## src/rtl/bus8_pkg.sv

```systemverilog
// Shared constants for the 8-bit register/FIFO bus slave: register offsets,
// FIFO geometry, sticky-bit positions and the out-of-window read value.
package bus8_pkg;

  localparam logic [3:0] OFF_ID        = 4'h0;
  localparam logic [3:0] OFF_SCRATCH   = 4'h1;
  localparam logic [3:0] OFF_CTRL      = 4'h2;
  localparam logic [3:0] OFF_STATUS    = 4'h3;
  localparam logic [3:0] OFF_FIFO_DATA = 4'h4;
  localparam logic [3:0] OFF_LEVEL     = 4'h5;
  localparam logic [3:0] OFF_STICKY    = 4'h6;

  localparam logic [7:0] OOW_READ_VALUE = 8'hEE;

  localparam int FIFO_DEPTH = 8;
  localparam int FIFO_PTR_W = $clog2(FIFO_DEPTH);
  localparam int FIFO_CNT_W = FIFO_PTR_W + 1;

  localparam int STICKY_OVF = 0;
  localparam int STICKY_UDF = 1;

  function automatic logic [7:0] level_byte(input logic full, input logic empty,
                                            input logic [FIFO_CNT_W-1:0] count);
    return {full, empty, 2'b00, count};
  endfunction

endpackage

```

## src/rtl/bus8_sync_fifo.sv

```systemverilog
// Single-clock FIFO with wrapping pointers and an explicit occupancy count.
// Push while full is accepted only when a pop happens in the same cycle.
module bus8_sync_fifo
  import bus8_pkg::*;
#(
  parameter int DEPTH = FIFO_DEPTH,
  parameter int WIDTH = 8
) (
  input  logic                        clk,
  input  logic                        rst,
  input  logic                        push,
  input  logic                        pop,
  input  logic [WIDTH-1:0]            din,
  output logic [WIDTH-1:0]            head,
  output logic                        full,
  output logic                        empty,
  output logic [$clog2(DEPTH):0]      count
);

  localparam int PTR_W = $clog2(DEPTH);
  localparam int CNT_W = PTR_W + 1;

  logic [WIDTH-1:0] mem [DEPTH];
  logic [PTR_W-1:0] wr_ptr;
  logic [PTR_W-1:0] rd_ptr;
  logic             do_push;
  logic             do_pop;

  assign full    = (count == CNT_W'(DEPTH));
  assign empty   = (count == '0);
  assign do_pop  = pop && !empty;
  assign do_push = push && (!full || do_pop);
  assign head    = empty ? '0 : mem[rd_ptr];

  // NOTE: sequential state uses non-blocking assignments so every register
  // samples the pre-edge values, independent of statement order.
  always_ff @(posedge clk) begin
    if (rst) begin
      wr_ptr <= '0;
      rd_ptr <= '0;
      count  <= '0;
    end else begin
      if (do_push) wr_ptr <= wr_ptr + PTR_W'(1);
      if (do_pop)  rd_ptr <= rd_ptr + PTR_W'(1);
      case ({do_push, do_pop})
        2'b10:   count <= count + CNT_W'(1);
        2'b01:   count <= count - CNT_W'(1);
        default: count <= count;
      endcase
    end
  end

  // NOTE: storage is deliberately left out of reset; the reset pointers and
  // count make stale contents unreachable, and this keeps it a plain RAM.
  always_ff @(posedge clk) begin
    if (do_push && !rst) mem[wr_ptr] <= din;
  end

endmodule

```

## src/rtl/bus8_reg_fifo_slave.sv

```systemverilog
// 16-byte register window on a single-cycle strobe bus: ID, scratch, control,
// status, a push/pop FIFO port, FIFO level and W1C sticky error flags.
module bus8_reg_fifo_slave
  import bus8_pkg::*;
#(
  parameter logic [15:0] BASE_ADDR = 16'h0000,
  parameter logic [7:0]  ID_VALUE  = 8'hA5
) (
  input  logic        i_Bus_Clk,
  input  logic        i_Bus_Rst,
  input  logic        i_Bus_CS,
  input  logic        i_Bus_Wr_Rd_n,
  input  logic [15:0] i_Bus_Addr8,
  input  logic [7:0]  i_Bus_Wr_Data,
  output logic [7:0]  o_Bus_Rd_Data,
  output logic        o_Bus_Rd_DV,
  output logic [7:0]  o_Ctrl,
  input  logic [7:0]  i_Status,
  output logic [7:0]  o_FIFO_Data,
  input  logic        i_FIFO_Pop,
  output logic        o_FIFO_Full,
  output logic        o_FIFO_Empty,
  output logic        o_Irq
);

  logic                  in_window;
  logic [3:0]            offset;
  logic                  rd_any;
  logic                  rd_hit;
  logic                  wr_hit;
  logic                  bus_push;
  logic                  bus_pop;
  logic                  fifo_push;
  logic                  fifo_pop;
  logic                  overflow;
  logic                  underflow;

  logic [7:0]            scratch;
  logic [7:0]            ctrl;
  logic [1:0]            sticky;
  logic [1:0]            sticky_next;
  logic [7:0]            rd_value;
  logic                  rd_dv;
  logic [7:0]            rd_data;

  logic [7:0]            fifo_head;
  logic                  fifo_full;
  logic                  fifo_empty;
  logic [FIFO_CNT_W-1:0] fifo_count;

  assign in_window = (i_Bus_Addr8[15:4] == BASE_ADDR[15:4]);
  assign offset    = i_Bus_Addr8[3:0];
  assign rd_any    = i_Bus_CS && !i_Bus_Wr_Rd_n;
  assign rd_hit    = rd_any && in_window;
  assign wr_hit    = i_Bus_CS && i_Bus_Wr_Rd_n && in_window;
  assign bus_push  = wr_hit && (offset == OFF_FIFO_DATA);
  assign bus_pop   = rd_hit && (offset == OFF_FIFO_DATA);

  // The bus pop owns the read port; a simultaneous local pop is dropped.
  assign fifo_push = bus_push && !i_Bus_Rst;
  assign fifo_pop  = !i_Bus_Rst && !fifo_empty && (bus_pop || i_FIFO_Pop);
  assign overflow  = bus_push && fifo_full && !fifo_pop;
  assign underflow = bus_pop && fifo_empty;

  bus8_sync_fifo #(
    .DEPTH (FIFO_DEPTH),
    .WIDTH (8)
  ) u_fifo (
    .clk   (i_Bus_Clk),
    .rst   (i_Bus_Rst),
    .push  (fifo_push),
    .pop   (fifo_pop),
    .din   (i_Bus_Wr_Data),
    .head  (fifo_head),
    .full  (fifo_full),
    .empty (fifo_empty),
    .count (fifo_count)
  );

  // NOTE: every variable assigned in always_comb gets a default first so no
  // path leaves it unassigned, which would otherwise infer a latch.
  always_comb begin
    rd_value = 8'h00;
    if (!in_window) begin
      rd_value = OOW_READ_VALUE;
    end else begin
      case (offset)
        OFF_ID:        rd_value = ID_VALUE;
        OFF_SCRATCH:   rd_value = scratch;
        OFF_CTRL:      rd_value = ctrl;
        OFF_STATUS:    rd_value = i_Status;
        OFF_FIFO_DATA: rd_value = fifo_head;
        OFF_LEVEL:     rd_value = level_byte(fifo_full, fifo_empty, fifo_count);
        OFF_STICKY:    rd_value = {6'b000000, sticky};
        default:       rd_value = 8'h00;
      endcase
    end
  end

  always_comb begin
    sticky_next = sticky;
    if (wr_hit && (offset == OFF_STICKY)) sticky_next = sticky & ~i_Bus_Wr_Data[1:0];
    if (overflow)  sticky_next[STICKY_OVF] = 1'b1;
    if (underflow) sticky_next[STICKY_UDF] = 1'b1;
  end

  always_ff @(posedge i_Bus_Clk) begin
    if (i_Bus_Rst) begin
      scratch <= 8'h00;
      ctrl    <= 8'h00;
      sticky  <= 2'b00;
      rd_dv   <= 1'b0;
      rd_data <= 8'h00;
    end else begin
      rd_dv  <= rd_any;
      sticky <= sticky_next;
      if (rd_any) rd_data <= rd_value;
      if (wr_hit && (offset == OFF_SCRATCH)) scratch <= i_Bus_Wr_Data;
      if (wr_hit && (offset == OFF_CTRL))    ctrl    <= i_Bus_Wr_Data;
    end
  end

  // Reset also masks a pulse already launched by the previous edge.
  assign o_Bus_Rd_DV   = rd_dv && !i_Bus_Rst;
  assign o_Bus_Rd_Data = rd_data;
  assign o_Ctrl        = ctrl;
  assign o_FIFO_Data   = fifo_head;
  assign o_FIFO_Full   = fifo_full;
  assign o_FIFO_Empty  = fifo_empty;
  assign o_Irq         = |(sticky & ctrl[1:0]);

endmodule
```

## config.mk

```make
export PLATFORM = ihp-sg13g2
export DESIGN_NAME = bus8_reg_fifo_slave
export DESIGN_NICKNAME = d
export VERILOG_FILES = /design/src/rtl/bus8_pkg.sv /design/src/rtl/bus8_sync_fifo.sv /design/src/rtl/bus8_reg_fifo_slave.sv
export SDC_FILE = /design/constraint.sdc
export NUM_CORES = 1
export LEC_CHECK = 0
export BUFFER_PORTS_ARGS = -buffer_cell sg13g2_buf_1
export CAP_MARGIN = 30
export CELL_PAD_IN_SITES_DETAIL_PLACEMENT = 1
export CELL_PAD_IN_SITES_GLOBAL_PLACEMENT = 2
export CORE_MARGIN = 20
export CORE_UTILIZATION = 40
export CTS_BUF_LIST = sg13g2_buf_2 sg13g2_buf_4 sg13g2_buf_8
export DETAILED_ROUTE_END_ITERATION = 10
export PLACE_DENSITY_LB_ADDON = 0.1
export SYNTH_ARGS = -nofsm -noshare
export SYNTH_HDL_FRONTEND = slang
export SYNTH_SLANG_ARGS = --single-unit
```

## constraint.sdc

```tcl
create_clock -name i_Bus_Clk -period 3.8 [get_ports i_Bus_Clk]
set_clock_uncertainty 0.15 [all_clocks]
set_input_delay 0.38 -clock i_Bus_Clk [delete_from_list [all_inputs] [get_ports i_Bus_Clk]]
set_output_delay 0.38 -clock i_Bus_Clk [all_outputs]
set_load 0.05 [all_outputs]
```

Word level (Yosys, flattened, before mapping)
Memories as Yosys holds them, arrays and structs flattened. A register that Yosys moved wholly into a read port is not among the register bits.
Cells that the tools add are included.
Widths: inputs -> output; s select.
{ "word_totals": {"regBits": 37, "mem_bits_rw": 64, "output_inout_bits": 28, "word_cells": 70, "memories": 1} }
{ "op_classes": {"n_addsub": 4, "eq_ne": 9, "n_mux": 11, "bitwise": 3, "reduce_logical": 33} }
{ "mem_list": {"columns": ["memory", "words", "word_bits", "rd", "rd_clocked_by_memory_dff", "write_ports", "line_no", "source"], "rows": [
  ["u_fifo.mem", 8, 8, 1, 1, 1, "bus8_sync_fifo.sv:23", "logic [WIDTH-1:0] mem [DEPTH];"]
]} }
{ "ops": {"columns": ["operator", "count"], "rows": [
  ["$pmux 8 s7", 1],
  ["$logic_and 1x1->1", 19],
  ["$mux 8", 2],
  ["$eq 4x3->1 const B", 3],
  ["$logic_not 12->1", 1],
  ["$eq 4x2->1 const B", 2],
  ["$logic_not 4->1", 2],
  ["$pmux 4 s2", 1],
  ["$add 3x1->3 const B", 2],
  ["$mux 3", 2],
  ["$reduce_bool 2->1", 3],
  ["$logic_not 1->1", 5],
  ["$add 4x1->4 const B", 1],
  ["$and 2x2->2", 2],
  ["$eq 4x1->1 const B", 1],
  ["$eq 4x4->1 const B", 1],
  ["$mux 1", 4],
  ["$sub 4x1->4 const B", 1],
  ["$eq 2x1->1 const B", 1],
  ["$eq 2x2->1 const B", 1],
  ["$logic_or 1x1->1", 2],
  ["$mux 2", 1],
  ["$not 2->2", 1],
  ["$reduce_or 2->1", 1]
]} }

Logic depth before layout (Yosys ltp)
Gate-level depths: netlist (run 1).
{ "depth": {"depth_word": 12, "mapped_depth": 10, "depth_no_buf": 6} }

Modules after synthesis
From an unflattened synthesis (run 1), not the netlist that was laid out.
{ "unflattened": {"hier_cells": 504, "area_unflattened_um2": 9729.9} }
{ "by_module_without_submodules": {"columns": ["module", "instances", "cells_each", "area_per_inst_um2", "seq_area_each_um2"], "rows": [
  ["bus8_sync_fifo", 1, 323, 6771.0, 3772.1],
  ["bus8_reg_fifo_slave", 1, 181, 2958.9, 1322.7]
]} }

Least setup slack after synthesis (run 1)
Ideal clock, no wire load.
{ "synth_path": {"path_kind": "register to register", "startpoint": "register (tool-made name)", "endpoint": "register rd_data[0] (netlist: o_Bus_Rd_Data[0])", "setup_ns": 0.133, "arrival_time_ns": 1.580, "required_ns": 3.517, "setup_slack_ns": 1.937, "path_stages_with_launch": 8, "path_buffers": 2, "cell_sequence": "dfrbpq_1 buf_2 buf_1 mux4_1 nand2_1 a21oi_1 a221oi_1 nor3_1"} }
{ "synth_rtl": {"columns": ["item", "line_no", "source"], "rows": [
  ["to (signal assigned)", "bus8_reg_fifo_slave.sv:117", "if (rd_any) rd_data <= rd_value;"],
  ["to (decl)", "bus8_reg_fifo_slave.sv:44", "logic [7:0] rd_data;"]
]} }

Worst setup path after layout (run 1)
{ "layout_path": {"startpoint": "register u_fifo.count[1]", "endpoint": "output o_FIFO_Data[6]"} }
{ "layout_between": {"elab_chain_cells": 2} }
{ "layout_lines": {"columns": ["item", "line_no", "source"], "rows": [
  ["from (decl)", "bus8_sync_fifo.sv:17", "output logic [$clog2(DEPTH):0] count"],
  ["from (signal assigned)", "bus8_sync_fifo.sv:46", "2'b10: count <= count + CNT_W'(1);"],
  ["from (signal assigned)", "bus8_sync_fifo.sv:47", "2'b01: count <= count - CNT_W'(1);"],
  ["from (signal assigned)", "bus8_sync_fifo.sv:48", "default: count <= count;"],
  ["$logic_not 4->1", "bus8_sync_fifo.sv:30", "assign empty = (count == '0);"],
  ["$mux 8", "bus8_sync_fifo.sv:33", "assign head = empty ? '0 : mem[rd_ptr];"],
  ["to (decl)", "bus8_reg_fifo_slave.sv:19", "output logic [7:0] o_FIFO_Data,"]
]} }
Every way passes these cells.

==> results of run 1 <==
## synth_stat cells (10+ instances only)
| library cell | n | area share |
|---|---|---|
| a21oi_1 | 33 | 0.031 |
| a22oi_1 | 10 | 0.011 |
| buf_1 | 32 | 0.024 |
| dfrbpq_1 | 104 | 0.53 |
| inv_1 | 10 | 0.0057 |
| mux2_1 | 70 | 0.13 |
| mux4_1 | 16 | 0.063 |
| nand2_1 | 55 | 0.042 |
| nand2b_1 | 15 | 0.014 |
| nand3_1 | 10 | 0.0094 |
| nor2_1 | 26 | 0.020 |
| nor3_1 | 14 | 0.013 |
| o21ai_1 | 14 | 0.013 |
## routing by layer
layer | track usage | vias up
Metal1 | - | 2018
Metal2 | 0.174 | 1769
Metal3 | 0.120 | 34
Metal4 | 0 | 0
Metal5 | 0 | -
## power groups by stage
| stage | Combinational [mW] | Sequential (mW) | Clock [mW] |
|---|---|---|---|
| finish | 0.0733 | 1.49 | 0.608 |
| global route | 0.0825 | 1.49 | 0.660 |
| CTS | 0.0721 | 1.49 | 0.622 |
| detailed placement | 0.0718 | 1.50 | 0 |
| global placement | 0.0709 | 1.50 | 0 |
| floorplan | 0.0423 | 1.51 | 0 |
## per-stage QoR
| stage | hold slack [ns] | worst slack (ns) | instances |
|---|---|---|---|
| 5_1_grt | 0.175 | 1.34 | 650 |
| 3_3_place_gp | 0.135 | 1.42 | 625 |
| 2_1_floorplan | 0.117 | 1.94 | 582 |
| 4_1_cts | 0.148 | 1.47 | 650 |
| 3_5_place_dp | 0.139 | 1.36 | 625 |
| 6_report | 0.145 | 1.51 | 650 |
## state kept, by name (all words and copies together) (netlist names), named ones only
signal         cells
o_Ctrl             8
sticky             2
u_fifo.count       4
u_fifo.wr_ptr      3
u_fifo.rd_ptr      3
o_Bus_Rd_Data      8
rd_dv              1
u_fifo.mem        64
scratch            8
## layout make-up
type                       instances  area share
clock buffer                      17      0.0364
clock inverter                     8     0.00396
inverter                          10     0.00495
multi-input combinational        317       0.364
sequential                       104       0.463
tie                              104      0.0686
timing repair buffer              90      0.0593
## logic make-up (layout without fill, tap and decap cells)
kind of cell | Yosys count | in the layout | share of synthesized area
compound gates | 69 | 69 | 0.0729
xor+xnor | 5 | 5 | 0.00756
buf+inv | 57 | 125 | 0.0516
flops | 104 | 104 | 0.531
mux | 86 | 86 | 0.196
other cells | 1 | 104 | 0.000756
simple gates | 157 | 157 | 0.141
## critical path: cells and delay by family (launching register included)
family / cells / cell delay, ns
AOI/OAI and AO/OA: 1 / 0.17
buffers and inverters: 2 / 0.51
DFF: 1 / 0.24
and+or+nand+nor: 2 / 0.62
## worst paths after layout
kind               startpoint               end  slack (ns)  cells past startpoint
min          u_fifo.rd_ptr[2]  u_fifo.rd_ptr[2]        0.15                      1
min reg2reg  u_fifo.rd_ptr[2]  u_fifo.rd_ptr[2]        0.15                      1
max reg2reg   u_fifo.count[1]  u_fifo.mem[7][7]        1.88                      6
max           u_fifo.count[1]    o_FIFO_Data[6]        1.51                      5
## layout by cell type (no fill, tap or decap), types with 3 or more instances in the layout
master,n
a21oi_1,33
a221oi_1,7
or2_1,3
nand3_1,10
nand3b_1,4
nand2_1,55
buf_1,90
nor2b_1,8
mux2_1,70
o21ai_1,14
inv_1,18
dfrbpq_1,104
a21o_1,5
a22oi_1,10
nor3_2,3
and2_1,5
xor2_1,3
nor4_1,4
mux4_1,16
nand2b_1,15
nand4_1,5
tiehi,104
nor3_1,14
nor2_1,26
buf_8,17
==> flow_metrics.env, run 1 <==
export IMPL_required_ns=3.27
export IMPL_grt_pass1_vias=4212
export IMPL_fp_dieArea_um2=38000
export IMPL_startpoint_type="flop"
export IMPL_tns_ns=0
export IMPL_maxCapViolCount=0
export IMPL_violations="max-fanout violations"
export IMPL_clkSlewWorstSetupHoldPaths_ns=0.03
export IMPL_antenna_found_initial=0
export IMPL_cts_root_buf="buf_8"
export IMPL_synth_cell_types=32
export IMPL_drc_errors=0
export IMPL_power_density_nw_per_um2=197
export IMPL_dr_pass1_iters=4
export IMPL_metal4_length_um=183
export IMPL_vias_per_cell=5.88
export IMPL_h_tree_depth=4
export IMPL_power_switching_uw=330
export IMPL_critPathSlowestCell="nor2b_1"
export IMPL_fin_area_um2=11000
export IMPL_placed_cell_area_um2=10600
export IMPL_area_delta_synth_final_pct=14.6
export IMPL_cts_resized=0
export IMPL_drive_gt1_frac=0.0323
export IMPL_syn_inst=479
export IMPL_core_um2=23400
export IMPL_path_cells="nor3_1 > nor2b_1 > buf_1 > a21oi_1 > buf_1"
export IMPL_fin_nets=681
export IMPL_hold_buffers=0
export IMPL_ff_latch_area_um2=5090
export IMPL_crit_type="flop to output pin"
export IMPL_slew_viol_final=0
export IMPL_routedWlPerCell_um=30.7
export IMPL_taps=0
export IMPL_post_route_period_util=0.604
export IMPL_hpwlAfterDp_mm=15.6
export IMPL_leakage_nw=762
export IMPL_p_total_mw=2.17
export IMPL_yosys_most_used_dff="dfrbpq_1"
export IMPL_p_comb_frac=0.034
export IMPL_syn_area_per_cell_um2=20.0
export IMPL_grt_max_degree=17
export IMPL_gp_congestion=0.556
export IMPL_drt_iter0_drc=151
export IMPL_multi_input_area_um2=4000
export IMPL_path_max_fanout=8
export IMPL_outcome="finished, violations left"
export IMPL_clock_latency_ns=0.24
export IMPL_diodes=0
export IMPL_end_kind="output pin"
export IMPL_ys_seq_elements=104
export IMPL_min_path_type="flop to flop"
export IMPL_max_stage_delay_ns=0.39
export IMPL_grt_use_total=0.0721
export IMPL_setup_viol_count_final=0
export IMPL_grt_pass1_wl_mm=30.6
export IMPL_max_slew_margin=0.714
export IMPL_cts_path_max_buffers=2
export IMPL_arrival_ns=1.76
export IMPL_numCtsBuffers=17
export IMPL_postCtsSetupBuffers=0
export IMPL_min_period_ns=2.29
export IMPL_yosys_warnings=1
export IMPL_vias=3821
export IMPL_peakVddDrop_mv=6.81
export IMPL_cts_num_sinks=104
export IMPL_worst_pin_slew_ns=0.716
export IMPL_die_w_um=195
export IMPL_fillers=1542
export IMPL_initial_core_util=0.411
export IMPL_grt_remaining_overflow=0
export IMPL_die_h_um=195
export IMPL_routed_top_layer="Metal4"
export IMPL_cts_tree="built"
export IMPL_power_frac_seq=0.686
export IMPL_synth_seq_area_share=0.531
export IMPL_rsz0062_at_grt="no"
export IMPL_antenna_left=0
export IMPL_finalWirelength_mm=19.9
export IMPL_port_buffers=64
export IMPL_fin_util=0.471
export IMPL_wl_metal3_mm=9.33
export IMPL_clkPwrFrac=0.280
export IMPL_syn_area_um2=9600
export IMPL_clock_fmax_ghz=0.436
export IMPL_row_count=40
export IMPL_p_int_mw=1.84
export IMPL_wl_metal2_mm=10.4
export IMPL_hold_violations=0
export IMPL_ioPinCount=65
export IMPL_drv_fanout=1
export IMPL_p_sw_frac=0.152
export IMPL_cpMostUsedCell="buf_1"
(Power assumes the default switching activity.)
==> inputs of run 2 (changes only) <==
CORE_UTILIZATION = 38   (was 40)
clock period = 2.1 ns   (was 3.8 ns; I/O delays follow)
==> run 2 against run 1 <==
  * The flow still finishes with violations (max-fanout violations)
  * Wire length grew 2.5%
  * Sequential share of layout area down 0.62 points
  * Critical endpoint is now o_FIFO_Data[5]
  * Clock power is 81% higher
  * Sequential power rose by 81%
  * Register-to-register slack got worse by 1.6 ns
==> flow_metrics.env, run 2 (synthesized netlist as in run 1, its figures left out) <==
export IMPL_outcome="finished, violations left"
export IMPL_violations="max-fanout violations"
export IMPL_grt_pass1_wl_mm=31.2
export IMPL_cts_root_buf="buf_8"
export IMPL_path_max_fanout=8
export IMPL_hpwlAfterDp_mm=16.0
export IMPL_numCtsBuffers=17
export IMPL_vias=3882
export IMPL_drt_iter0_drc=133
export IMPL_arrival_ns=1.51
export IMPL_fin_nets=698
export IMPL_power_density_nw_per_um2=352
export IMPL_min_period_ns=1.87
export IMPL_initial_core_util=0.391
export IMPL_postCtsSetupBuffers=0
export IMPL_clock_fmax_ghz=0.536
export IMPL_max_flop_register="u_fifo.mem"
export IMPL_die_h_um=199
export IMPL_antenna_left=0
export IMPL_cts_path_max_buffers=2
export IMPL_max_slew_margin=0.756
export IMPL_leakage_nw=826
export IMPL_area_delta_synth_final_pct=16.2
export IMPL_min_path_type="input port to flop"
export IMPL_drc_errors=0
export IMPL_antenna_found_initial=0
export IMPL_finalWirelength_mm=20.4
export IMPL_grt_pass1_vias=4255
export IMPL_setup_viol_count_final=0
export IMPL_grt_remaining_overflow=0
export IMPL_placed_cell_area_um2=10700
export IMPL_layout_common_cells="dfrbpq_1 (104), tiehi (104), buf_1 (102), mux2_1 (70), nand2_1 (55)"
export IMPL_hold_violations=0
export IMPL_end_kind="output pin"
export IMPL_row_count=41
export IMPL_dr_pass1_iters=4
export IMPL_gp_congestion=0.509
export IMPL_largest_register_ff_count=64
export IMPL_grt_use_total=0.0717
export IMPL_cts_tree="built"
export IMPL_grt_max_degree=17
export IMPL_core_um2=24500
export IMPL_clkSlewWorstSetupHoldPaths_ns=0.03
export IMPL_vias_per_cell=5.82
export IMPL_tns_ns=0
export IMPL_fin_util=0.454
export IMPL_routedWlPerCell_um=30.6
export IMPL_peakVddDrop_mv=7.45
export IMPL_port_buffers=64
export IMPL_maxCapViolCount=0
export IMPL_clock_latency_ns=0.24
export IMPL_crit_type="flop to output pin"
export IMPL_die_w_um=199
export IMPL_fin_area_um2=11200
export IMPL_fp_dieArea_um2=39600
export IMPL_slew_viol_final=0
export IMPL_worst_pin_slew_ns=0.611
export IMPL_startpoint_type="flop"
export IMPL_drv_fanout=1
export IMPL_h_tree_depth=4
export IMPL_cts_num_sinks=104
export IMPL_post_route_period_util=0.888
export IMPL_diodes=0
export IMPL_drive_gt1_frac=0.0405
export IMPL_taps=0
export IMPL_rsz0062_at_grt="no"
export IMPL_fillers=1644
export IMPL_ioPinCount=65
export IMPL_required_ns=1.74
-- run 2: cell count changes in the layout (fill, tap and decap cells not counted) --
| cell | delta |
|---|---|
| buf_1 | +12 |
| buf_8 | +1 |
| buf_2 | +4 |
| nor2b_2 | +1 |
| nor2b_1 | -1 |
-- run 2: final cells by class --
class / instances / area (µm²) / area share
Clock buffer: 17 / 401 / 0.0359
Clock inverter: 8 / 43.5 / 0.00390
Inverter: 10 / 54.4 / 0.00488
Multi-Input combinational cell: 317 / 4010 / 0.359
Sequential cell: 104 / 5090 / 0.457
Tie cell: 104 / 755 / 0.0677
Timing Repair Buffer: 107 / 800 / 0.0717
-- run 2: worst paths after layout --
kind	from	slack, ns	to	cells after the start
setup / recovery	u_fifo.count[0]	0.23	o_FIFO_Data[5]	5
hold reg to reg	u_fifo.rd_ptr[2]	0.15	u_fifo.rd_ptr[2]	1
setup reg to reg	u_fifo.count[0]	0.30	u_fifo.mem[0][2]	7
hold / removal	i_Bus_Wr_Data[2]	0.02	o_Ctrl[2]	3
-- run 2: power by group --
| part | internal [mW] | switching, mW |
|---|---|---|
| registers | 2.69 | 0.00224 |
| logic | 0.0357 | 0.0983 |
| clock network | 0.602 | 0.498 |
| total | 3.32 | 0.598 |
-- run 2: what timing repair did --
| item | in CTS | in global routing |
|---|---|---|
| hold endpoints to repair | 0 | 0 |
| gates resized for setup | 0 | 1 |
| setup endpoints to repair | 0 | 5 |
| hold buffers | 0 | 0 |
-- run 2: per-layer routing --
metal   GRT usage  up-vias  wire (µm)
Metal5          0        -          0
Metal4          0        0        422
Metal3      0.115       48       9380
Metal2      0.178     1784      10600
Metal1          -     2050          -
-- run 2: critical path, cell delays in order (launching register included) --
cell and delay, ns:
dfrbpq_1 0.21, nor3_1 0.24, nor2b_2 0.26, buf_2 0.20, a21oi_1 0.13, buf_1 0.22
-- run 2: per-stage QoR --
stage,worst slack [ns],hold slack (ns),std cells,total power [mW]
global placement,0.0304,0.133,642,2.85
CTS,0.0424,0.00893,667,3.95
finish,0.235,0.0249,667,3.92
global route,0.0564,0.0249,667,4.04
floorplan,0.237,0.117,582,2.81
detailed placement,-0.0429,0.143,642,2.85
==> inputs of run 3 (changes only) <==
CORE_ASPECT_RATIO = 0.9   (was unset)
==> run 3 against run 2 <==
  * The run still ends with max-fanout violations unresolved
  * Critical path depth is the same
  * Sequential power hardly changed
  * Total power is essentially flat
  * Clock-buffer cell count unchanged
  * Non-clock buffer count is 3 lower
  * Wire length rose by 0.33%
  * Critical path type unchanged
  * Worst hold slack gained 0.042 ns
  * Clock power is essentially flat
  * Largest power group unchanged
  * Register-to-register slack barely moved
  * Combinational power about the same
  * Global-route usage is 0.074 points lower
  * Via count shrank 0.95%
==> flow_metrics.env, run 3 (synthesized netlist as in run 1, its figures left out) <==
export IMPL_row_count=39
export IMPL_fillers=1640
export IMPL_peakVddDrop_mv=7.67
export IMPL_clkSlewWorstSetupHoldPaths_ns=0.03
export IMPL_crit_type="flop to output pin"
export IMPL_fin_area_um2=11200
export IMPL_hold_violations=0
export IMPL_area_delta_synth_final_pct=16.2
export IMPL_grt_pass1_wl_mm=30.9
export IMPL_setup_viol_count_final=0
export IMPL_leakage_nw=834
export IMPL_fp_dieArea_um2=39600
export IMPL_cts_num_sinks=104
export IMPL_antenna_left=0
export IMPL_drt_iter0_drc=137
export IMPL_maxCapViolCount=0
export IMPL_cts_path_max_buffers=2
export IMPL_max_slew_margin=0.819
export IMPL_worst_pin_slew_ns=0.454
export IMPL_outcome="finished, violations left"
export IMPL_end_kind="output pin"
export IMPL_cts_root_buf="buf_8"
export IMPL_finalWirelength_mm=20.5
export IMPL_core_um2=24600
export IMPL_min_from="i_Bus_Wr_Data[2]"
export IMPL_grt_pass1_vias=4229
export IMPL_die_h_um=191
export IMPL_multi_input_area_um2=4000
export IMPL_min_path_type="input port to flop"
export IMPL_grt_max_degree=17
export IMPL_rr_startpoint="u_fifo.count[1]"
export IMPL_die_w_um=208
export IMPL_fin_cells=664
export IMPL_max_flop_register="u_fifo.mem"
export IMPL_grt_use_total=0.0709
export IMPL_slew_viol_final=0
export IMPL_drv_fanout=1
export IMPL_port_buffers=64
export IMPL_cts_tree="built"
export IMPL_ff_latch_area_um2=5090
export IMPL_drc_errors=0
export IMPL_clock_latency_ns=0.23
export IMPL_hold_ws_ns=0.0664
export IMPL_routedWlPerCell_um=30.9
export IMPL_numCtsBuffers=17
export IMPL_diodes=0
export IMPL_vias_per_cell=5.79
export IMPL_drive_gt1_frac=0.0452
export IMPL_path_max_fanout=8
export IMPL_clock_fmax_ghz=0.514
export IMPL_h_tree_depth=4
export IMPL_required_ns=1.74
export IMPL_tns_ns=0
export IMPL_fin_nets=695
export IMPL_post_route_period_util=0.926
export IMPL_hpwlAfterDp_mm=16.1
export IMPL_rsz0062_at_grt="no"
export IMPL_violations="max-fanout violations"
export IMPL_initial_core_util=0.390
export IMPL_place_inst=639
export IMPL_vias=3845
export IMPL_grt_remaining_overflow=0
export IMPL_taps=0
export IMPL_largest_register_ff_count=64
export IMPL_startpoint_type="flop"
export IMPL_postCtsSetupBuffers=0
export IMPL_placed_cell_area_um2=10700
export IMPL_hold_buffers=0
export IMPL_ioPinCount=65
export IMPL_gp_congestion=0.469
export IMPL_antenna_found_initial=0
export IMPL_power_density_nw_per_um2=352
export IMPL_p_total_mw=3.92
export IMPL_dr_pass1_iters=4
export IMPL_layout_common_cells="dfrbpq_1 (104), tiehi (104), buf_1 (95), mux2_1 (70), nand2_1 (55)"
export IMPL_arrival_ns=1.58
export IMPL_min_period_ns=1.94
run 3: through the flow:
stage | utilization | setup slack (ns)
floorplan | - | 0.237
global placement | 0.435 | 0.0569
detailed placement | 0.435 | -0.0425
CTS | 0.453 | 0.113
global route | 0.453 | 0.0158
finish | 0.453 | 0.156
run 3: routing by layer:
metal	global-route usage	routed length, µm	vias up
Metal4	0	100	4
Metal1	-	-	2038
Metal2	0.165	10800	1764
Metal3	0.122	9590	39
Metal5	0	32	-
run 3: area by class of cell:
class                   count  area share
clock buffers              17      0.0360
repair buffers            104      0.0717
tie cells                 104      0.0677
flip-flops and latches    104       0.457
multi-input cells         317       0.359
inverters                  10     0.00488
clock inverters             8     0.00390
run 3: power breakdown:
part	internal [mW]	total, mW	switching, mW
clock	0.602	1.10	0.499
combinational	0.0352	0.133	0.0973
sequential	2.69	2.69	0.00227
run 3: what timing repair did:
action,in CTS,in global routing
endpoints found under the setup margin,0,1
endpoints found under the hold margin,0,0
gates resized for setup,0,1
run 3: critical path: stages, from the launching register on:
cell      delay (ns)
dfrbpq_1        0.41
buf_8           0.20
mux4_1          0.17
nand2b_1        0.06
a21oi_1         0.23
buf_1           0.28
run 3: final timing paths:
check | end | cells past startpoint | slack (ns)
setup / recovery | o_FIFO_Data[5] | 5 | 0.16
hold / removal | scratch[2] | 3 | 0.07
setup reg to reg | u_fifo.mem[1][4] | 7 | 0.29
hold reg to reg | u_fifo.rd_ptr[2] | 1 | 0.15
